===== src/rtl/lsq_ptr_gen_mp_pkg.sv =====
// Shared LSQ sizing defaults and wrap-pointer arithmetic helpers.
// Helpers work on 32-bit containers; callers cast the result back to PTR_W+1 bits.
package lsq_pkg;

  localparam int LSQ_DEPTH    = 8;
  localparam int LSQ_WR_PORTS = 2;
  localparam int LSQ_RD_PORTS = 2;

  function automatic logic [31:0] ptr_mask(input int unsigned pw);
    return (32'd1 << (pw + 1)) - 32'd1;
  endfunction

  function automatic logic [31:0] ptr_add(input logic [31:0] a, input logic [31:0] b,
                                          input int unsigned pw);
    return (a + b) & ptr_mask(pw);
  endfunction

  function automatic logic [31:0] ptr_diff(input logic [31:0] a, input logic [31:0] b,
                                           input int unsigned pw);
    return (a - b) & ptr_mask(pw);
  endfunction

  // Half-open membership test p in [lo, hi) on the lapped pointer circle.
  function automatic logic ptr_in_range(input logic [31:0] p, input logic [31:0] lo,
                                        input logic [31:0] hi, input int unsigned pw);
    return ptr_diff(p, lo, pw) < ptr_diff(hi, lo, pw);
  endfunction

endpackage


===== src/rtl/lsq_ptr_gen_mp_if.sv =====
// Allocation / release / flush handshake and status bundle for the LSQ pointer tracker.
interface lsq_ptr_gen_mp_if
  import lsq_pkg::*;
#(
  parameter int DEPTH    = LSQ_DEPTH,
  parameter int WR_PORTS = LSQ_WR_PORTS,
  parameter int RD_PORTS = LSQ_RD_PORTS
);
  localparam int PTR_W = $clog2(DEPTH);

  logic [WR_PORTS-1:0]            alloc_req;
  logic [WR_PORTS-1:0][PTR_W-1:0] alloc_ptr;
  logic                           alloc_ready;
  logic [RD_PORTS-1:0]            rel_valid;
  logic [RD_PORTS-1:0][PTR_W-1:0] rel_ptr;
  logic                           flush_valid;
  logic [PTR_W:0]                 flush_ptr;
  logic [DEPTH-1:0]               entry_valid;
  logic [PTR_W:0]                 bottom_ptr;
  logic [PTR_W:0]                 tail_ptr;
  logic [PTR_W:0]                 count;
  logic                           full;
  logic                           empty;

  modport master (
    output alloc_req, rel_valid, rel_ptr, flush_valid, flush_ptr,
    input  alloc_ptr, alloc_ready, entry_valid, bottom_ptr, tail_ptr, count, full, empty
  );

  modport slave (
    input  alloc_req, rel_valid, rel_ptr, flush_valid, flush_ptr,
    output alloc_ptr, alloc_ready, entry_valid, bottom_ptr, tail_ptr, count, full, empty
  );

endinterface


===== src/rtl/lsq_ptr_gen_mp_head_scan.sv =====
// Finds the oldest still-valid entry in [head, tail) in a single cycle.
// Rotating by head turns the circular search into a plain lowest-bit find-first-set.
module lsq_head_scan
  import lsq_pkg::*;
#(
  parameter  int DEPTH = LSQ_DEPTH,
  localparam int PTR_W = $clog2(DEPTH)
) (
  input  logic [DEPTH-1:0] valid,
  input  logic [PTR_W:0]   head,
  input  logic [PTR_W:0]   tail,
  output logic [PTR_W:0]   head_nxt
);

  logic [PTR_W:0]   span;
  logic [DEPTH-1:0] rot;
  logic [DEPTH-1:0] live;
  logic [PTR_W-1:0] first;
  logic             found;

  always_comb begin
    span  = tail - head;
    rot   = '0;
    live  = '0;
    first = '0;
    found = 1'b0;
    for (int i = 0; i < DEPTH; i++) begin
      rot[i]  = valid[PTR_W'(head[PTR_W-1:0] + PTR_W'(i))];
      live[i] = rot[i] && ((PTR_W+1)'(i) < span);
    end
    for (int i = DEPTH - 1; i >= 0; i--) begin
      if (live[i]) begin
        first = PTR_W'(i);
        found = 1'b1;
      end
    end
    // Nothing live means everything up to the tail has drained.
    if (found) head_nxt = (PTR_W+1)'(ptr_add(32'(head), 32'(first), PTR_W));
    else       head_nxt = tail;
  end

endmodule


===== src/rtl/lsq_ptr_gen_mp.sv =====
// Multi-port LSQ pointer/occupancy tracker: in-order tail allocation, out-of-order
// release with one-cycle head skip over freed entries, and tail rollback on flush.
module lsq_ptr_gen_mp
  import lsq_pkg::*;
#(
  parameter int DEPTH    = LSQ_DEPTH,
  parameter int WR_PORTS = LSQ_WR_PORTS,
  parameter int RD_PORTS = LSQ_RD_PORTS
) (
  input logic             clk,
  input logic             rst,
  lsq_ptr_gen_mp_if.slave bus
);

  localparam int             PTR_W   = $clog2(DEPTH);
  localparam logic [PTR_W:0] DEPTH_P = (PTR_W+1)'(DEPTH);
  localparam logic [PTR_W:0] WR_P    = (PTR_W+1)'(WR_PORTS);

  logic [DEPTH-1:0]    valid_q, valid_rel, valid_nxt, flush_mask, alloc_mask;
  logic [PTR_W:0]      head_q, tail_q, tail_mid, tail_nxt, head_nxt;
  logic [PTR_W:0]      count, n_alloc;
  logic                ready;
  logic                flush_legal;
  logic [RD_PORTS-1:0] rel_legal;

  assign count           = tail_q - head_q;
  assign ready           = (DEPTH_P - count) >= WR_P;
  assign bus.alloc_ready = ready;
  assign bus.entry_valid = valid_q;
  assign bus.bottom_ptr  = head_q;
  assign bus.tail_ptr    = tail_q;
  assign bus.count       = count;
  assign bus.full        = (count == DEPTH_P);
  assign bus.empty       = (count == '0);

  // Requesting ports are packed onto consecutive slots in port order.
  always_comb begin
    bus.alloc_ptr = '0;
    n_alloc       = '0;
    for (int i = 0; i < WR_PORTS; i++) begin
      bus.alloc_ptr[i] = tail_q[PTR_W-1:0] + n_alloc[PTR_W-1:0];
      if (bus.alloc_req[i]) n_alloc = n_alloc + 1'b1;
    end
  end

  always_comb begin
    valid_rel = valid_q;
    for (int j = 0; j < RD_PORTS; j++) begin
      if (bus.rel_valid[j]) valid_rel[bus.rel_ptr[j]] = 1'b0;
    end
    flush_mask = '0;
    tail_mid   = tail_q;
    if (bus.flush_valid) begin
      for (int i = 0; i < DEPTH; i++) begin
        if ({1'b0, PTR_W'(i) - bus.flush_ptr[PTR_W-1:0]} < (tail_q - bus.flush_ptr))
          flush_mask[i] = 1'b1;
      end
      tail_mid = bus.flush_ptr;
    end
    valid_rel = valid_rel & ~flush_mask;

    // New slots sit at or beyond the old tail, so the head scan never sees them.
    alloc_mask = '0;
    tail_nxt   = tail_mid;
    if (!bus.flush_valid && ready) begin
      for (int k = 0; k < WR_PORTS; k++) begin
        if ((PTR_W+1)'(k) < n_alloc)
          alloc_mask[PTR_W'(tail_q[PTR_W-1:0] + PTR_W'(k))] = 1'b1;
      end
      tail_nxt = (PTR_W+1)'(ptr_add(32'(tail_q), 32'(n_alloc), PTR_W));
    end
    valid_nxt = valid_rel | alloc_mask;
  end

  lsq_head_scan #(.DEPTH(DEPTH)) u_head_scan (
    .valid    (valid_rel),
    .head     (head_q),
    .tail     (tail_mid),
    .head_nxt (head_nxt)
  );

  always_ff @(posedge clk) begin
    if (rst) begin
      valid_q <= '0;
      head_q  <= '0;
      tail_q  <= '0;
    end else begin
      valid_q <= valid_nxt;
      head_q  <= head_nxt;
      tail_q  <= tail_nxt;
    end
  end

  // A released index is rebuilt into a wrap-pointer relative to the head's lap.
  always_comb begin
    flush_legal = ptr_in_range(32'(bus.flush_ptr), 32'(head_q),
                               ptr_add(32'(tail_q), 32'd1, PTR_W), PTR_W);
    rel_legal = '0;
    for (int j = 0; j < RD_PORTS; j++) begin
      rel_legal[j] = !bus.rel_valid[j] ||
        ptr_in_range(32'({head_q[PTR_W] ^ (bus.rel_ptr[j] < head_q[PTR_W-1:0]), bus.rel_ptr[j]}),
                     32'(head_q), 32'(tail_q), PTR_W);
    end
  end

  a_flush_range: assert property (@(posedge clk) disable iff (rst) bus.flush_valid |-> flush_legal);
  a_rel_range:   assert property (@(posedge clk) disable iff (rst) &rel_legal);
  a_alloc_ready: assert property (@(posedge clk) disable iff (rst) |bus.alloc_req |-> ready);

endmodule


===== src/flat_wrapper.sv =====
// flat-port wrapper written by rule: the top's interface ports become plain ports
module lsq_ptr_gen_mp_flat import lsq_pkg::*;
#(
  parameter int DEPTH    = LSQ_DEPTH,
  parameter int WR_PORTS = LSQ_WR_PORTS,
  parameter int RD_PORTS = LSQ_RD_PORTS
)
  (clk, rst, bus_alloc_req, bus_rel_valid, bus_rel_ptr, bus_flush_valid, bus_flush_ptr, bus_alloc_ptr, bus_alloc_ready, bus_entry_valid, bus_bottom_ptr, bus_tail_ptr, bus_count, bus_full, bus_empty);
  lsq_ptr_gen_mp_if #(.DEPTH(DEPTH), .WR_PORTS(WR_PORTS), .RD_PORTS(RD_PORTS)) bus_i ();
  input logic clk;
  input logic rst;
  input wire logic [$bits(bus_i.alloc_req)-1:0] bus_alloc_req;
  input wire logic [$bits(bus_i.rel_valid)-1:0] bus_rel_valid;
  input wire logic [$bits(bus_i.rel_ptr)-1:0] bus_rel_ptr;
  input wire logic [$bits(bus_i.flush_valid)-1:0] bus_flush_valid;
  input wire logic [$bits(bus_i.flush_ptr)-1:0] bus_flush_ptr;
  output wire logic [$bits(bus_i.alloc_ptr)-1:0] bus_alloc_ptr;
  output wire logic [$bits(bus_i.alloc_ready)-1:0] bus_alloc_ready;
  output wire logic [$bits(bus_i.entry_valid)-1:0] bus_entry_valid;
  output wire logic [$bits(bus_i.bottom_ptr)-1:0] bus_bottom_ptr;
  output wire logic [$bits(bus_i.tail_ptr)-1:0] bus_tail_ptr;
  output wire logic [$bits(bus_i.count)-1:0] bus_count;
  output wire logic [$bits(bus_i.full)-1:0] bus_full;
  output wire logic [$bits(bus_i.empty)-1:0] bus_empty;
  assign bus_i.alloc_req = bus_alloc_req;
  assign bus_i.rel_valid = bus_rel_valid;
  assign bus_i.rel_ptr = bus_rel_ptr;
  assign bus_i.flush_valid = bus_flush_valid;
  assign bus_i.flush_ptr = bus_flush_ptr;
  assign bus_alloc_ptr = bus_i.alloc_ptr;
  assign bus_alloc_ready = bus_i.alloc_ready;
  assign bus_entry_valid = bus_i.entry_valid;
  assign bus_bottom_ptr = bus_i.bottom_ptr;
  assign bus_tail_ptr = bus_i.tail_ptr;
  assign bus_count = bus_i.count;
  assign bus_full = bus_i.full;
  assign bus_empty = bus_i.empty;
  lsq_ptr_gen_mp #(.DEPTH(DEPTH), .WR_PORTS(WR_PORTS), .RD_PORTS(RD_PORTS)) u_core (.clk(clk), .rst(rst), .bus(bus_i));
endmodule

===== config.mk =====
export PLATFORM = asap7
export DESIGN_NAME = lsq_ptr_gen_mp_flat
export DESIGN_NICKNAME = d
export VERILOG_FILES = /design/src/rtl/lsq_ptr_gen_mp_pkg.sv /design/src/rtl/lsq_ptr_gen_mp_if.sv /design/src/rtl/lsq_ptr_gen_mp_head_scan.sv /design/src/rtl/lsq_ptr_gen_mp.sv /design/src/flat_wrapper.sv
export SDC_FILE = /design/constraint.sdc
export NUM_CORES = 1
export LEC_CHECK = 0
export BUFFER_PORTS_ARGS = -buffer_cell BUFx2_ASAP7_75t_R
export CORE_MARGIN = 1.5
export CORE_UTILIZATION = 59
export CORNER = BC
export DETAILED_ROUTE_END_ITERATION = 8
export PLACE_DENSITY = 0.82
export SLEW_MARGIN = 20
export SYNTH_ARGS = -nofsm -noshare
export SYNTH_HDL_FRONTEND = slang
export SYNTH_SLANG_ARGS = --single-unit

===== constraint.sdc =====
# times in ps, capacitances in fF
create_clock -name clk -period 504 [get_ports clk]
set_input_delay 50.4 -clock clk [delete_from_list [all_inputs] [get_ports clk]]
set_output_delay 50.4 -clock clk [all_outputs]
set_load 2 [all_outputs]

===== asap7_excerpts/config.mk =====
# Some lines of asap7/config.mk
# A value set with ?= is a default, which the design's own settings replace.
export DONT_USE_CELLS          = *x1p*_ASAP7* *xp*_ASAP7*
export DONT_USE_CELLS          += SDF* ICG*
export PLACE_DENSITY ?= 0.60
export MIN_ROUTING_LAYER       ?= M2
export MIN_CLK_ROUTING_LAYER   ?= M4
export MAX_ROUTING_LAYER       ?= M7

===== asap7_excerpts/tech.lef =====
# Some lines of asap7/lef/asap7_tech_1x_201209.lef
LAYER M1
  TYPE ROUTING ;
  DIRECTION VERTICAL ;
  PITCH 0.036 ;
  WIDTH 0.018 ;
END M1
LAYER M2
  TYPE ROUTING ;
  DIRECTION HORIZONTAL ;
  WIDTH 0.018 ;
  PITCH 0.045 0.036 ;
END M2
LAYER M3
  TYPE ROUTING ;
  DIRECTION VERTICAL ;
  PITCH 0.036 ;
  WIDTH 0.018 ;
END M3
LAYER M4
  TYPE ROUTING ;
  DIRECTION HORIZONTAL ;
  PITCH 0.048 ;
  WIDTH 0.024 ;
END M4
LAYER M5
  TYPE ROUTING ;
  DIRECTION VERTICAL ;
  PITCH 0.048 ;
  WIDTH 0.024 ;
END M5
LAYER M6
  TYPE ROUTING ;
  DIRECTION HORIZONTAL ;
  PITCH 0.064 ;
  WIDTH 0.032 ;
END M6
LAYER M7
  TYPE ROUTING ;
  DIRECTION VERTICAL ;
  PITCH 0.064 ;
  WIDTH 0.032 ;
  TYPE ROUTING ;
  DIRECTION VERTICAL ;
END M7
# Some lines of asap7/lef/asap7sc7p5t_28_R_1x_220121a.lef
SITE asap7sc7p5t
  CLASS CORE ;
  SIZE 0.054 BY 0.270 ;
END asap7sc7p5t

===== asap7_excerpts/setRC.tcl =====
# Some lines of asap7/setRC.tcl
# Resistance in kohm and capacitance in fF, per um of wire. Final timing uses extracted values instead.
set_layer_rc -layer M2 -resistance 4.62311E-02 -capacitance 1.84542E-01
set_layer_rc -layer M3 -resistance 3.63251E-02 -capacitance 1.53955E-01
set_layer_rc -layer M4 -resistance 2.03083E-02 -capacitance 1.89434E-01
set_layer_rc -layer M5 -resistance 1.93005E-02 -capacitance 1.71593E-01
set_layer_rc -layer M6 -resistance 1.18619E-02 -capacitance 1.76146E-01
set_layer_rc -layer M7 -resistance 1.25311E-02 -capacitance 1.47030E-01
set_wire_rc -signal -resistance 3.23151E-02 -capacitance 1.73323E-01
set_wire_rc -clock -resistance 5.13971E-02 -capacitance 1.44549E-01

===== asap7_excerpts/cells.lib =====
/* Excerpt of the cell library that the flow read, with its values unchanged. Cells: for some kinds
   of gate, the type with the most instances after synthesis (run 1). It also covers part of the
   worst setup path after layout (run 1). Some of that path's arcs have their delay table, with only
   the index points near the path's slews and loads. Of an arc's conditions, only those that set its
   delay on the path are kept. Further tables are examples, with their first few index points only.
   All files have the units and conditions of the first. Other cells, attributes and tables are
   omitted. */
/* asap7/lib/NLDM/asap7sc7p5t_AO_RVT_FF_nldm_211120.lib.gz */
library (asap7sc7p5t_AO_RVT_FF_nldm_211120) {
  delay_model : table_lookup;
  capacitive_load_unit (1,ff);
  leakage_power_unit : "1pW";
  time_unit : "1ps";
  voltage_unit : "1V";
  input_threshold_pct_fall : 50;
  input_threshold_pct_rise : 50;
  nom_temperature : 0;
  nom_voltage : 0.77;
  output_threshold_pct_fall : 50;
  output_threshold_pct_rise : 50;
  slew_lower_threshold_pct_fall : 10;
  slew_lower_threshold_pct_rise : 10;
  slew_upper_threshold_pct_fall : 90;
  slew_upper_threshold_pct_rise : 90;
  operating_conditions (PVT_0P77V_0C) {
    process : 1;
    temperature : 0;
    voltage : 0.77;
  }
  lu_table_template (delay_template_7x7_x1) {
    variable_1 : input_net_transition;
    variable_2 : total_output_net_capacitance;
  }
  cell (AO221x2_ASAP7_75t_R) {
    area : 0.16038;
    pin (Y) {
      direction : output;
      function : "(A1 * A2) + (B1 * B2) + (C)";
      timing () {
        related_pin : "A1";
        timing_sense : positive_unate;
        timing_type : combinational;
        when : "(A2 * !B1 * !B2 * !C)";
        cell_rise (delay_template_7x7_x1) {
          index_1 ("5, 10");
          index_2 ("1.44, 2.88");
          values ( \
            "23.8528, 26.7569", \
            "25.211, 28.1137" \
          );
        }
      }
    }
    pin (A1) {
      direction : input;
      capacitance : 0.523944;
    }
    pin (A2) {
      direction : input;
      capacitance : 0.489429;
    }
    pin (B1) {
      direction : input;
      capacitance : 0.570629;
    }
    pin (B2) {
      direction : input;
      capacitance : 0.537131;
    }
    pin (C) {
      direction : input;
      capacitance : 0.533998;
    }
  }
}
/* asap7/lib/NLDM/asap7sc7p5t_INVBUF_RVT_FF_nldm_220122.lib.gz */
library (asap7sc7p5t_INVBUF_RVT_FF_nldm_211120) {
  lu_table_template (delay_template_7x7_x1) {
    variable_1 : input_net_transition;
    variable_2 : total_output_net_capacitance;
  }
  cell (BUFx3_ASAP7_75t_R) {
    area : 0.08748;
    pin (Y) {
      direction : output;
      function : "A";
      timing () {
        related_pin : "A";
        timing_sense : positive_unate;
        timing_type : combinational;
        cell_rise (delay_template_7x7_x1) {
          index_1 ("20, 40");
          index_2 ("2.88, 5.76");
          values ( \
            "17.495, 20.3944", \
            "21.1285, 24.0605" \
          );
        }
      }
    }
    pin (A) {
      direction : input;
      capacitance : 0.693513;
    }
  }
  cell (INVx1_ASAP7_75t_R) {
    area : 0.04374;
    leakage_power () {
      value : 32.6162;
    }
    pin (Y) {
      direction : output;
      function : "!A";
    }
    pin (A) {
      direction : input;
      capacitance : 0.683716;
    }
  }
}
/* asap7/lib/NLDM/asap7sc7p5t_SIMPLE_RVT_FF_nldm_211120.lib.gz */
library (asap7sc7p5t_SIMPLE_RVT_FF_nldm_250407) {
  lu_table_template (delay_template_7x7) {
    variable_1 : input_net_transition;
    variable_2 : total_output_net_capacitance;
  }
  power_lut_template (power_template_7x7) {
    variable_1 : input_transition_time;
    variable_2 : total_output_net_capacitance;
  }
  cell (AND2x2_ASAP7_75t_R) {
    area : 0.08748;
    cell_leakage_power : 91.3895;
    leakage_power () {
      value : 91.3895;
    }
    pin (Y) {
      direction : output;
      function : "(A * B)";
      timing () {
        related_pin : "A";
        timing_sense : positive_unate;
        timing_type : combinational;
        cell_fall (delay_template_7x7) {
          index_1 ("10, 20, 40");
          index_2 ("1.44, 2.88, 5.76");
          values ( \
            "16.4898, 18.7461, 22.5859", \
            "19.8157, 22.0731, 25.917", \
            "25.0816, 27.4386, 31.3662" \
          );
        }
      }
      internal_power () {
        related_pin : "B";
        rise_power (power_template_7x7) {
          index_1 ("5, 10");
          index_2 ("1.44, 2.88");
          values ( \
            "0.577474, 0.596758", \
            "0.568742, 0.585598" \
          );
        }
      }
    }
    pin (A) {
      direction : input;
      capacitance : 0.565527;
    }
    pin (B) {
      direction : input;
      capacitance : 0.577011;
    }
  }
  cell (NAND2x1_ASAP7_75t_R) {
    area : 0.08748;
    cell_leakage_power : 73.0228;
    leakage_power () {
      value : 73.0228;
    }
    pin (Y) {
      direction : output;
      function : "(!A) + (!B)";
      internal_power () {
        related_pin : "B";
        rise_power (power_template_7x7) {
          index_1 ("5, 10");
          index_2 ("0.72, 1.44");
          values ( \
            "0.258992, 0.283162", \
            "0.236216, 0.257186" \
          );
        }
      }
    }
    pin (A) {
      direction : input;
      capacitance : 1.07898;
    }
    pin (B) {
      direction : input;
      capacitance : 1.08055;
    }
  }
}
/* asap7/lib/NLDM/asap7sc7p5t_SEQ_RVT_FF_nldm_220123.lib */
library (asap7sc7p5t_SEQ_RVT_FF_nldm_220123) {
  lu_table_template (delay_template_7x7) {
    variable_1 : input_net_transition;
    variable_2 : total_output_net_capacitance;
  }
  cell (DFFHQNx1_ASAP7_75t_R) {
    area : 0.2916;
    pin (QN) {
      direction : output;
      function : "IQN";
      timing () {
        related_pin : "CLK";
        timing_sense : non_unate;
        timing_type : rising_edge;
        cell_fall (delay_template_7x7) {
          index_1 ("20, 40, 80");
          index_2 ("0.72, 1.44, 2.88, 5.76");
          values ( \
            "36.461, 40.0331, 45.8049, 54.6668", \
            "40.3932, 43.9543, 49.7248, 58.5865", \
            "45.564, 49.1282, 54.8955, 63.7651" \
          );
        }
      }
    }
    pin (CLK) {
      direction : input;
      capacitance : 0.52201;
    }
    pin (D) {
      direction : input;
      capacitance : 0.62135;
    }
    ff (IQN,IQNN) {
      clocked_on : "CLK";
      next_state : "!D";
    }
  }
}

# After elaboration in Yosys (flattened, before gate mapping)

Index checks and enable logic that the tools add are counted.

Add/sub/neg operators: 24
Reduce and logical (&&, ||, !) cells: 15
Divide/modulo/power cells: 0
$mul: 0
Mux-type cells: 60
Bitwise gates (word level): 8
Shift-type cells: 0
Equal/unequal tests: 1
Order comparisons: 35

Operators with widths:

| operator            | number |
|---|---|
| $mux 8              | 7 |
| $lt 3x4->1 const B  | 12 |
| $lt 3x4->1          | 8 |
| $mux 1              | 29 |
| $and 8x8->8         | 3 |
| $bmux 1 s3          | 8 |
| $mux 3              | 8 |
| $not 8->8           | 3 |
| $lt 1x4->1 const A  | 4 |
| $lt 3x4->1 const A  | 4 |
| $mux 4              | 4 |
| $or 8x8->8          | 2 |
| $logic_and 1x1->1   | 13 |
| $add 3x3->3 const B | 4 |
| $demux 1 s3         | 4 |
| $ge 3x1->1 const B  | 4 |
| $sub 3x3->3 const A | 4 |
| $sub 4x4->4         | 3 |
| $lt 2x4->1 const A  | 2 |
| $add 3x1->3 const B | 2 |
| $add 3x2->3 const B | 2 |
| $sub 1x3->3 const A | 2 |
| $sub 2x3->3 const A | 2 |
| $add 4x3->4         | 1 |
| other kinds (8)     | 8 |

Output and inout bits: 29
Memories kept: 0
Latch bits: 0
Memory bits (read-only): 0
Register bits: 16
RAM bits: 0
Input bits: 17
Word-level logic and storage cells: 146

# Depth between registers and ports, before layout

Gate-level depths: netlist (run 1).

Depth after elaboration: 23
Depth in mapped cells: 20
Gate-level depth less buffers: 18

# By module

From an unflattened synthesis (run 1), not the netlist that was laid out.

Cell total of the unflattened synthesis: 360
Area total of the unflattened synthesis: 39.541 µm²

Modules (own cells, without submodules):

| module         | cells an instance | instances | seq. area each (µm²) | area each (µm²) |
|---|---|---|---|---|
| lsq_ptr_gen_mp | 219               | 1         | 4.666                | 24.786 |
| lsq_head_scan  | 141               | 1         | 0.000                | 14.755 |

# Worst setup path after synthesis (run 1)

Ideal clock, no wire load.

Path kind: input port to flip-flop
Start: input bus_flush_ptr[0]
End: register u_core.head_q[3], in the netlist u_core.bus.bottom_ptr[3]
Stages on the path: 19
Setup time: 15.3 ps
Path buffers: 2
Arrival: 444.5 ps
Path slack: 44.2 ps
Data required time: 488.7 ps
Cells stage by stage: BUFx6f > AND2x2 > MAJx2 > INVx1 > FAx1 > BUFx3 > INVx2 > OR3x1 > AO221x1 > OR3x1 > OA211x2 > AO221x2 > OA211x2 > OA211x2 > OA31x2 > OAI21x1 > MAJx2 > AO21x1 > AO221x2

Word-level cells in the longest chain between the ends: 19
Elaborated cells on any way between the ends: 80
Those cells by class: add/sub (11); order compare (16); mux (43); bitwise (2); reduce/logical (8)

Ends and longest elaborated chain:

| element                                   | RTL line                       | text |
|---|---|---|
| start, declared                           | flat_wrapper.sv:16             | `input wire logic [$bits(bus_i.flush_ptr)-1:0] bus_flush_ptr;` |
| $sub 4x4->4, or another cell as far along | lsq_ptr_gen_mp.sv:55           | `if ({1'b0, PTR_W'(i) - bus.flush_ptr[PTR_W-1:0]} < (tail_q - bus.flush_ptr))` |
| $lt 3x4->1                                | lsq_ptr_gen_mp.sv:55           |  |
| $mux 1                                    | lsq_ptr_gen_mp.sv:55           |  |
| $mux 8                                    | lsq_ptr_gen_mp.sv:53           | `if (bus.flush_valid) begin` |
| $not 8->8                                 | lsq_ptr_gen_mp.sv:60           | `valid_rel = valid_rel & ~flush_mask;` |
| $and 8x8->8                               | lsq_ptr_gen_mp.sv:60           |  |
| $bmux 1 s3                                | lsq_ptr_gen_mp_head_scan.sv:28 | `rot[i] = valid[PTR_W'(head[PTR_W-1:0] + PTR_W'(i))];` |
| $mux 1 (not written as such)              | lsq_ptr_gen_mp_head_scan.sv:28 |  |
| $logic_and 1x1->1                         | lsq_ptr_gen_mp_head_scan.sv:29 | `live[i] = rot[i] && ((PTR_W+1)'(i) < span);` |
| $mux 3 (8 in a row)                       | lsq_ptr_gen_mp_head_scan.sv:32 | `if (live[i]) begin` |
| $add 4x3->4                               | lsq_ptr_gen_mp_pkg.sv:15       | `return (a + b) & ptr_mask(pw);` |
| $mux 4 *                                  | lsq_ptr_gen_mp_head_scan.sv:38 | `if (found) head_nxt = (PTR_W+1)'(ptr_add(32'(head), 32'(first), PTR_W));` |
| end signal, assigned                      | lsq_ptr_gen_mp.sv:89           | `head_q <= head_nxt;` |
| end, declared                             | lsq_ptr_gen_mp.sv:20           | `logic [PTR_W:0] head_q, tail_q, tail_mid, tail_nxt, head_nxt;` |

Every way passes the cells marked *; elsewhere a longest branch is shown, timed or not. The select of a mux whose other input is x is not followed.
A chain may end at the register's enable or synchronous reset.

# Worst setup path after layout (run 1)

Start: register u_core.tail_q[0], in the netlist u_core.bus.tail_ptr[0]
End: register u_core.head_q[3], in the netlist u_core.bus.bottom_ptr[3]

Word-level cells in the longest chain between the ends: 19
Elaborated cells on any way between the ends: 72
Those cells by class: add/sub (3); order compare (16); mux (43); bitwise (2); reduce/logical (8)

Ends and longest elaborated chain:

| element                      | RTL line                       | text |
|---|---|---|
| start, declared              | lsq_ptr_gen_mp.sv:20           |  |
| start signal, assigned       | lsq_ptr_gen_mp.sv:90           | `tail_q <= tail_nxt;` |
| $sub 4x4->4                  | lsq_ptr_gen_mp.sv:55           |  |
| $lt 3x4->1                   | lsq_ptr_gen_mp.sv:55           |  |
| $mux 1                       | lsq_ptr_gen_mp.sv:55           |  |
| $mux 8                       | lsq_ptr_gen_mp.sv:53           |  |
| $not 8->8                    | lsq_ptr_gen_mp.sv:60           |  |
| $and 8x8->8                  | lsq_ptr_gen_mp.sv:60           |  |
| $bmux 1 s3                   | lsq_ptr_gen_mp_head_scan.sv:28 |  |
| $mux 1 (not written as such) | lsq_ptr_gen_mp_head_scan.sv:28 |  |
| $logic_and 1x1->1            | lsq_ptr_gen_mp_head_scan.sv:29 |  |
| $mux 3 (8 in a row)          | lsq_ptr_gen_mp_head_scan.sv:32 |  |
| $add 4x3->4                  | lsq_ptr_gen_mp_pkg.sv:15       |  |
| $mux 4 *                     | lsq_ptr_gen_mp_head_scan.sv:38 |  |

Marks and branches as above.

# Cells and area after synthesis (run 1), for the excerpt's cell types

Cells by type:

| library cell     | number | area (µm²) |
|---|---|---|
| AND2x2           | 32     | 2.799 |
| INVx1            | 32     | 1.400 |
| NAND2x1          | 24     | 2.100 |
| DFFHQNx1         | 16     | 4.666 |
| AO221x2          | 2      | 0.321 |
| BUFx3            | 2      | 0.175 |
| other types (35) | 234    | 27.075 |
| all cells        | 342    | 38.535 |

# Slew, load and delay along the final worst setup path (run 1)

Loads are pin plus wire capacitance. Wire resistance can move a delay away from a plain table lookup.

Path kind: flip-flop to flip-flop
Launch clock arrival: 34.2 ps

Arcs:

| library cell | pins      | edges        | input wire delay (ps) | input slew (ps) | load capacitance (fF) | arc delay (ps) |
|---|---|---|---|---|---|---|
| DFFHQNx1     | CLK to QN | rise to fall | 0.0                   | 24.7            | 2.00                  | 43.1 |
| AND2x2       | A to Y    | fall to fall | 0.2                   | 20.7            | 1.93                  | 20.7 |
| MAJx2        | C to Y    | fall to fall | 0.1                   | 8.7             | 1.70                  | 20.9 |
| INVx1        | A to Y    | fall to rise | 0.2                   | 9.6             | 2.28                  | 10.8 |
| FAx1         | B to CON  | rise to fall | 0.1                   | 16.2            | 1.75                  | 19.7 |
| FAx1         | CON to SN | fall to rise | 0.0                   | 30.1            | 0.84                  | 15.4 |
| BUFx3        | A to Y    | rise to rise | 0.1                   | 30.8            | 4.77                  | 21.1 |
| INVx2        | A to Y    | rise to fall | 0.8                   | 14.0            | 4.93                  | 11.1 |
| OR3x1        | A to Y    | fall to fall | 0.1                   | 15.7            | 0.63                  | 20.5 |
| AO221x1      | A1 to Y   | fall to fall | 0.0                   | 8.0             | 2.77                  | 27.4 |
| OR3x1        | C to Y    | fall to fall | 0.2                   | 19.3            | 0.82                  | 22.5 |
| OA211x2      | C to Y    | fall to fall | 0.1                   | 9.2             | 2.02                  | 29.5 |
| AO221x2      | B1 to Y   | fall to fall | 0.2                   | 12.8            | 3.39                  | 29.3 |
| OA211x2      | A2 to Y   | fall to fall | 0.2                   | 15.8            | 0.49                  | 23.5 |
| OA211x2      | B to Y    | fall to fall | 0.0                   | 8.8             | 1.29                  | 26.5 |
| OA31x2       | A3 to Y   | fall to fall | 0.1                   | 10.7            | 1.89                  | 18.7 |
| OAI21x1      | A2 to Y   | fall to rise | 0.1                   | 11.0            | 3.13                  | 15.2 |
| MAJx2        | B to Y    | rise to rise | 0.2                   | 24.7            | 1.83                  | 24.3 |
| AO21x1       | A2 to Y   | rise to rise | 0.1                   | 11.1            | 0.66                  | 13.8 |
| AO221x2      | A1 to Y   | rise to rise | 0.1                   | 7.4             | 0.71                  | 23.0 |

Arrival: 474.4 ps
Data required time: 533.1 ps
Path slack: 58.7 ps

==> metrics, run 1 <==
Slew headroom=74.5%; sw frac=48.2%; worst slew pin tran=81.6 ps; outcome=completed; placed cell count=438; crit share post-route=88.3%; ANT cells=0; fraction of layout cells with a size suffix above 1=45.9%; Final Hold Fails=0; Routed M3 length=465 um; TritonRoute pass-1 iters=4; slowest cell on the critical path=DFFHQNx1; Clock transition at path regs=25 ps; postcts setup bufs=0; drt drc=0; DRT M2 WL=298 um; H-tree Lvls=1; async set-reset flop share out of synthesis=0%; net count reported at finish=411; worst hold path class=in -> reg; Synth Area per Inst=0.113 um^2; clk_skew=3.54 ps; CP dominant cell by count=OA211x2; Slew Limit Fails=0; top achievable clock speed=2250 MHz; Final Core Density=69.1%; first-pass GRT wire length=1440 um; num ports=46; Inserted Clock Buffers=3; global route overflow=0; number of global-route vias before repair=3084; # Max-Cap Violations=0; Synth Warn #=1; library cells used by synthesis=41; Iteration-0 DRC Markers=92; crit start category=flop; Core ar.=63.0 um^2; internal power=0.425 mW; TritonCTS Sinks=16; post-cts resize count=0; Clock Latency Late Sink=34 ps; CTS root buf=BUFx2; Routed WL=899 um; PortBufs=45; GPL Wtd Cong=0.572; chip height=11.1 um; leakage power=29.1 nW; M4 WL=103 um; fin worst setup slack=58.7 ps; WP data arrival=474 ps; combinational share of power=86.9%; vias per inst=7.51; Die Wd=11.1 um; most frequent cells in the layout=BUFx2, INVx1, AND2x2; CP max FO=6; ys flop type=DFFHQNx1; top cell family by delay on the critical path=compound AO/OA/AOI/OAI gates; commonest non-fill, non-tap cell in the layout=BUFx2; vias=3333; IR drop worst, VDD=3.73 mV; Sw Pwr=0.396 mW; remaining antenna violation count=0; DR WL/cell=2.02 um; WS Path Type=reg -> reg; RSZ-0062 raised after global routing=no; clk buf depth=2; die area=123 um^2; Reg power frac=9.4%; hold buffers post-CTS=0; Final Non-Filler Cells=444; worst path buffer plus inverter count=3; Setup Viol. Count Final=0; synthesized netlist net count=366; Cell Rows=29; Top Layer Used=M5; Syn Std Cell Area=38.5 um^2; crit path time final=445 ps; clock share of power=3.7%; starting density of the core=61.2%; CP max stage delay=43 ps; Layout area overhead=12.9%; post-synthesis sequential area ratio=12.1%; Place WS=-15.2 ps; CTS tree=built; pin count of the biggest net entering global routing=18; #FFs+latches synth=16; post-DP HPWL=741 um; crit end category=flop; crit-path cells=AND2x2 > MAJx2 > INVx1 > FAx1 > BUFx3 > INVx2 > OR3x1 > AO221x1 > OR3x1 > OA211x2 > AO221x2 > OA211x2 > OA211x2 > OA31x2 > OAI21x1 > MAJx2 > AO21x1 > AO221x2; Worst EP required=533 ps; P per Cell Area=18900 nW/um^2; Synth Instances=342; total track usage=8.76%
## cell usage after synthesis, drive strengths merged (8+ instances only)
master,count,area [um^2]
AND2,32,2.80
AND3,12,1.05
AND4,9,0.919
AO21,22,1.92
AO221,9,1.34
AOI21,10,1.17
BUF,22,1.82
DFFHQN,16,4.67
INV,36,1.65
NAND2,24,2.10
NOR2,19,1.66
OA21,17,1.74
OA211,11,1.28
OAI21,9,1.05
OR2,8,0.700
OR3,17,1.49
XNOR2,18,2.90
## worst reg2reg max path: cells and delay by family (launching register included)
family	cells	stage delay (ps)
AO/OA/AOI/OAI	9	208
adder cells (fa/ha/maj)	3	81
AND/OR/NAND/NOR	3	64
flip-flops	1	43
buffers and inverters	3	44
## state kept, by name, indices dropped and copies added (netlist names)
name / cells
u_core.bus.bottom_ptr: 4
u_core.bus.entry_valid: 8
u_core.bus.tail_ptr: 4
## final timing paths
path | startpoint | to | slack, ps | cells after the start
worst max-delay path | u_core.bus.tail_ptr[0]$_SDFF_PP0_ | u_core.bus.bottom_ptr[3]$_SDFF_PP0_ | 59 | 18
worst min-delay path | rst | u_core.bus.entry_valid[3]$_SDFF_PP0_ | 37 | 2
worst max register to register | u_core.bus.tail_ptr[0]$_SDFF_PP0_ | u_core.bus.bottom_ptr[3]$_SDFF_PP0_ | 59 | 18
worst min register to register | u_core.bus.entry_valid[3]$_SDFF_PP0_ | u_core.bus.entry_valid[3]$_SDFF_PP0_ | 62 | 3
## metrics by stage
step	setup TNS [ps]	instance area (um^2)	power (mW)	hold slack, ps
final	0	43.5	0.821	36.9
after global routing	0	43.5	0.848	37.1
after CTS	0	43.3	0.814	35.8
after detailed placement	-39.6	43.0	0.784	60.7
after global placement	-13.0	43.0	0.775	59.7
after floorplan	0	38.5	0.693	57.6
## metal layers
layer  GRT usage, %  up-vias
M7                0        -
M6                0        0
M5             2.26        0
M4             1.83       41
M3             18.9      262
M2             19.0     1753
M1                -     1277
## cell type report
cell class,count,area [um^2]
tap,58,1.69
timing repair buffer,62,4.77
multi-input combinational,268,30.4
inverter,36,1.65
sequential,16,4.67
fill,363,19.5
clock buffer,4,0.335
## power by group through the flow
stage	combinational (mW)	clock, mW	sequential (mW)
floorplan	0.612	0	0.0812
global placement	0.696	0	0.0794
detailed placement	0.704	0	0.0796
CTS	0.706	0.0300	0.0773
global route	0.739	0.0313	0.0779
finish	0.714	0.0301	0.0773
## cell families after synthesis
logic type | count (synthesis) | share of synthesized area (%)
flops | 16 | 12.1
xor+xnor | 24 | 10.0
compound gates | 103 | 33.3
fa+ha+maj | 11 | 5.07
buf+inv | 58 | 9.00
simple gates | 130 | 30.5
Note: power is estimated with default switching activity, not from simulation.
==> run 2: changes to the inputs <==
- BUFFER_PORTS_ARGS: -buffer_cell BUFx2_ASAP7_75t_R -> unset
- CORE_UTILIZATION: 59 -> 60
- DONT_BUFFER_PORTS: unset -> 1
- PLACE_DENSITY: 0.82 -> 0.78
==> run 2 against run 1 <==
  * Via count is 5.5% lower
  * Setup slack worse by 11 ps
  * Combinational power is 8.7% lower
  * Sequential share of layout area is 1.2 points higher
  * Total power is 7.7% lower
  * Fmax is 2.3% lower
  * Clock skew is 0.75 ps lower
  * Non-clock buffer count is 55 lower
  * Worst hold slack worse by 26 ps
  * Critical path type unchanged
==> metrics, run 2 (synthesized netlist as in run 1, its figures left out) <==
fin worst setup slack=48.1 ps; num ports=46; CP max FO=6; TritonRoute pass-1 iters=4; crit start category=flop; Setup Viol. Count Final=0; Clock transition at path regs=22 ps; worst hold path class=in -> reg; fraction of layout cells with a size suffix above 1=36.7%; global route overflow=0; top achievable clock speed=2190 MHz; Die Wd=11.0 um; crit share post-route=90.5%; postcts setup bufs=0; most frequent cells in the layout=INVx1, AND2x2, NAND2x1; Fill cells=353; IR drop worst, VDD=4.11 mV; RSZ-0062 raised after global routing=no; crit end category=flop; CTS root buf=BUFx2; GPL Wtd Cong=0.550; Hold WS=11.4 ps; Cell Rows=29; vias=3151; Slew headroom=70.3%; total track usage=8.36%; CTS tree=built; WS Path Type=reg -> reg; Inserted Clock Buffers=3; Worst Hold Depth=1; Routed WL=858 um; drt drc=0; max reg flops=8; pin count of the biggest net entering global routing=22; post-cts resize count=0; vias per inst=8.12; Final Non-Filler Cells=388; placed cell count=385; first-pass GRT wire length=1350 um; clk_skew=2.80 ps; crit path time final=456 ps; Clock Latency Late Sink=33 ps; hold buffers post-CTS=0; Final Hold Fails=0; H-tree Lvls=1; TritonCTS Sinks=16; r2r worst-path depth=17; starting density of the core=61.6%; net count reported at finish=356; chip height=11.0 um; Core ar.=62.6 um^2; die area=121 um^2; final instance area=39.2 um^2; placed inst area=39.0 um^2; Worst EP required=532 ps; Slew Limit Fails=0; setup tns final=0 ps; PortBufs=0; post-DP HPWL=695 um; Iteration-0 DRC Markers=86; outcome=completed; Layout area overhead=1.82%; Place WS=37.8 ps; DR WL/cell=2.21 um; clk buf depth=2; P per Cell Area=19300 nW/um^2; leakage power=26.1 nW; remaining antenna violation count=0; number of global-route vias before repair=2821; WP data arrival=484 ps; # Max-Cap Violations=0; ANT cells=0; worst slew pin tran=95.2 ps
## run 2: changes by cell type in the layout (fill, tap and decap cells not counted), sizes merged
cell	before	now
BUF	66	10
## run 2: final timing paths
path / start / slack (ps) / endpoint
worst max-delay path: u_core.bus.tail_ptr[0]$_SDFF_PP0_ / 48 / u_core.bus.bottom_ptr[3]$_SDFF_PP0_
worst min register to register: u_core.bus.entry_valid[3]$_SDFF_PP0_ / 61 / u_core.bus.entry_valid[3]$_SDFF_PP0_
worst min-delay path: rst / 11 / u_core.bus.bottom_ptr[0]$_SDFF_PP0_
worst max register to register: u_core.bus.tail_ptr[0]$_SDFF_PP0_ / 48 / u_core.bus.bottom_ptr[3]$_SDFF_PP0_
## run 2: final cells by class
type / instances / area [um^2] / share of cell area [%]
inverters: 36 / 1.65 / 4.20
multi-input cells: 268 / 30.4 / 77.5
clock buffers: 3 / 0.219 / 0.557
flip-flops and latches: 16 / 4.67 / 11.9
well taps: 58 / 1.69 / 4.31
repair buffers: 7 / 0.612 / 1.56
## run 2: power breakdown
part	switching, mW	internal (mW)	total (mW)
Combinational	0.350	0.301	0.652
Sequential	0.0119	0.0703	0.0823
Clock	0.0153	0.00814	0.0234
Total	0.378	0.380	0.758
## run 2: metrics by stage
step	util, %	power [mW]
after floorplan	-	0.693
after global placement	62.3	0.724
after detailed placement	62.3	0.730
after CTS	62.7	0.754
after global routing	62.7	0.782
final	62.7	0.758
## run 2: layer usage
layer  GRT usage (%)  up-vias  wire length [um]
M7                 0        -                 0
M6                 0        0                 0
M5              1.22        0                20
M4              3.88       16               126
M3              17.1      264               415
M2              18.1     1705               295
M1                 -     1166                 -
## run 2: worst max-delay path, cell delays in order (launching register included)
cell      delay [ps]
DFFHQNx1          40
AND2x2            22
MAJx2             22
INVx1             10
FAx1              54
INVx2             21
OR3x1             24
AO221x1           28
OR3x1             22
OA211x2           29
AO221x2           29
OA211x2           24
OA211x2           27
OA31x2            19
OAI21x1           16
MAJx2             25
AO21x1            14
AO221x2           23
==> run 3: changes to the inputs <==
- CELL_PAD_IN_SITES_DETAIL_PLACEMENT: unset -> 0
- CELL_PAD_IN_SITES_GLOBAL_PLACEMENT: unset -> 1
- CORE_UTILIZATION: 60 -> 49
- PLACE_DENSITY: 0.78 -> 0.82
==> run 3 against run 2 <==
  * Worst hold slack worse by 1.7 ps
  * Clock-buffer cell count stayed put
  * Via count down 2.3%
  * Cell count grew 1.5%
  * Highest routed layer unchanged
  * Critical path depth is the same
  * Non-clock buffer count unchanged
  * Global-route usage is 0.84 points lower
  * Fmax down 0.37%
  * Sequential power about the same
  * Setup slack got worse by 1.7 ps
==> metrics, run 3 (synthesized netlist as in run 1, its figures left out) <==
outcome=completed; global route overflow=0; DR WL/cell=2.17 um; fraction of layout cells with a size suffix above 1=36.7%; RSZ-0062 raised after global routing=no; R2R Path End=u_core.bus.bottom_ptr[3]$_SDFF_PP0_; Final Hold Fails=0; crit start category=flop; crit-path cells=AND2x2 > MAJx2 > INVx1 > FAx1 > INVx2 > OR3x1 > AO221x1 > OR3x1 > OA211x2 > AO221x2 > OA211x2 > OA211x2 > OA31x2 > OAI21x1 > MAJx2 > AO21x1 > AO221x2; Sw Pwr=0.373 mW; Clock Latency Late Sink=33 ps; setup tns final=0 ps; vias per inst=7.81; clock share of power=3.2%; Layout area overhead=2.27%; slowest cell on the critical path=FAx1; combinational share of power=85.9%; clk_skew=3.06 ps; number of global-route vias before repair=2758; Worst EP required=533 ps; pin count of the biggest net entering global routing=22; PortBufs=0; internal power=0.380 mW; chip height=11.9 um; Slew headroom=70.8%; ANT cells=0; CTS tree=built; fin worst setup slack=46.4 ps; register-to-register setup slack=46 ps; Final Core Density=51.5%; post-cts resize count=0; num ports=46; die area=141 um^2; CP max FO=6; Routed WL=855 um; GPL Wtd Cong=0.595; worst hold path endpoint=u_core.bus.bottom_ptr[0]$_SDFF_PP0_; WP data arrival=486 ps; max reg flops=8; total track usage=7.52%; placed inst area=39.2 um^2; Core ar.=76.5 um^2; first-pass GRT wire length=1380 um; crit share post-route=90.8%; # Max-Cap Violations=0; top achievable clock speed=2190 MHz; worst slew pin tran=93.4 ps; r2r worst-path depth=17; worst hold path class=in -> reg; Setup Viol. Count Final=0; Final Non-Filler Cells=394; Cell Rows=32; vias=3077; most frequent cells in the layout=INVx1, AND2x2, NAND2x1; CTS root buf=BUFx2; P per Cell Area=19100 nW/um^2; Clock transition at path regs=23 ps; sw frac=49.6%; Iteration-0 DRC Markers=64; worst r2r src=u_core.bus.tail_ptr[0]$_SDFF_PP0_; IR drop worst, VDD=4.43 mV; Reg power frac=10.9%; Worst Hold Depth=1; TritonRoute pass-1 iters=4; Slew Limit Fails=0; Die Wd=11.9 um; TritonCTS Sinks=16; placed cell count=391; hold buffers post-CTS=0; crit path time final=458 ps; post-DP HPWL=691 um; leakage power=26.1 nW; final instance area=39.4 um^2; WS Path Type=reg -> reg; CP max stage delay=55 ps; CP dominant cell by count=OA211x2; starting density of the core=50.4%; drt drc=0; crit end category=flop; Place WS=37.5 ps; remaining antenna violation count=0; H-tree Lvls=1; net count reported at finish=356; Tot Pwr=0.753 mW; postcts setup bufs=0; clk buf depth=2; hold path startpoint=rst; Inserted Clock Buffers=3; Fill cells=414; Hold WS=9.69 ps
[run 3: worst max path at each step]
stage,cells past startpoint,to,slack (ps),start
2_1_floorplan,19,u_core.bus.bottom_ptr[3]$_SDFF_PP0_,44,bus_flush_ptr[0]
5_1_grt,17,u_core.bus.bottom_ptr[3]$_SDFF_PP0_,37,u_core.bus.tail_ptr[0]$_SDFF_PP0_
3_3_place_gp,17,u_core.bus.bottom_ptr[3]$_SDFF_PP0_,42,bus_flush_ptr[0]
3_5_place_dp,17,u_core.bus.bottom_ptr[3]$_SDFF_PP0_,37,bus_flush_ptr[0]
4_1_cts,17,u_core.bus.bottom_ptr[3]$_SDFF_PP0_,51,u_core.bus.tail_ptr[0]$_SDFF_PP0_
6_report,17,u_core.bus.bottom_ptr[3]$_SDFF_PP0_,46,u_core.bus.tail_ptr[0]$_SDFF_PP0_
[run 3: metal layers]
layer	vias to the layer above	GRT usage [%]	wire [um]	part of all wire (%)
M1	1166	-	-	-
M2	1663	17.5	326	38
M3	227	14.2	388	45
M4	21	3.62	116	14
M5	0	1.31	23	2.7
M6	0	0	0	0
M7	-	0	0	0
[run 3: final cells by class]
class                      instances  area (um^2)  area share, %
timing repair buffer               7        0.612           1.55
clock buffer                       3        0.219          0.555
multi-input combinational        268         30.4           77.1
inverter                          36         1.65           4.18
tap                               64         1.87           4.74
sequential                        16         4.67           11.8
[run 3: power groups by stage]
| stage | clock (mW) | combinational, mW | sequential (mW) |
|---|---|---|---|
| floorplan | 0 | 0.612 | 0.0812 |
| global placement | 0 | 0.643 | 0.0844 |
| detailed placement | 0 | 0.645 | 0.0844 |
| CTS | 0.0238 | 0.647 | 0.0824 |
| global route | 0.0251 | 0.676 | 0.0832 |
| finish | 0.0239 | 0.647 | 0.0822 |
[run 3: critical path: cells and delay by family, from the launching register on]
family	cells	cell delay, ps
and+or+nand+nor	3	68
AOI/OAI and AO/OA	9	209
buffers and inverters	2	30
adders and majority gates	3	102
DFF	1	41
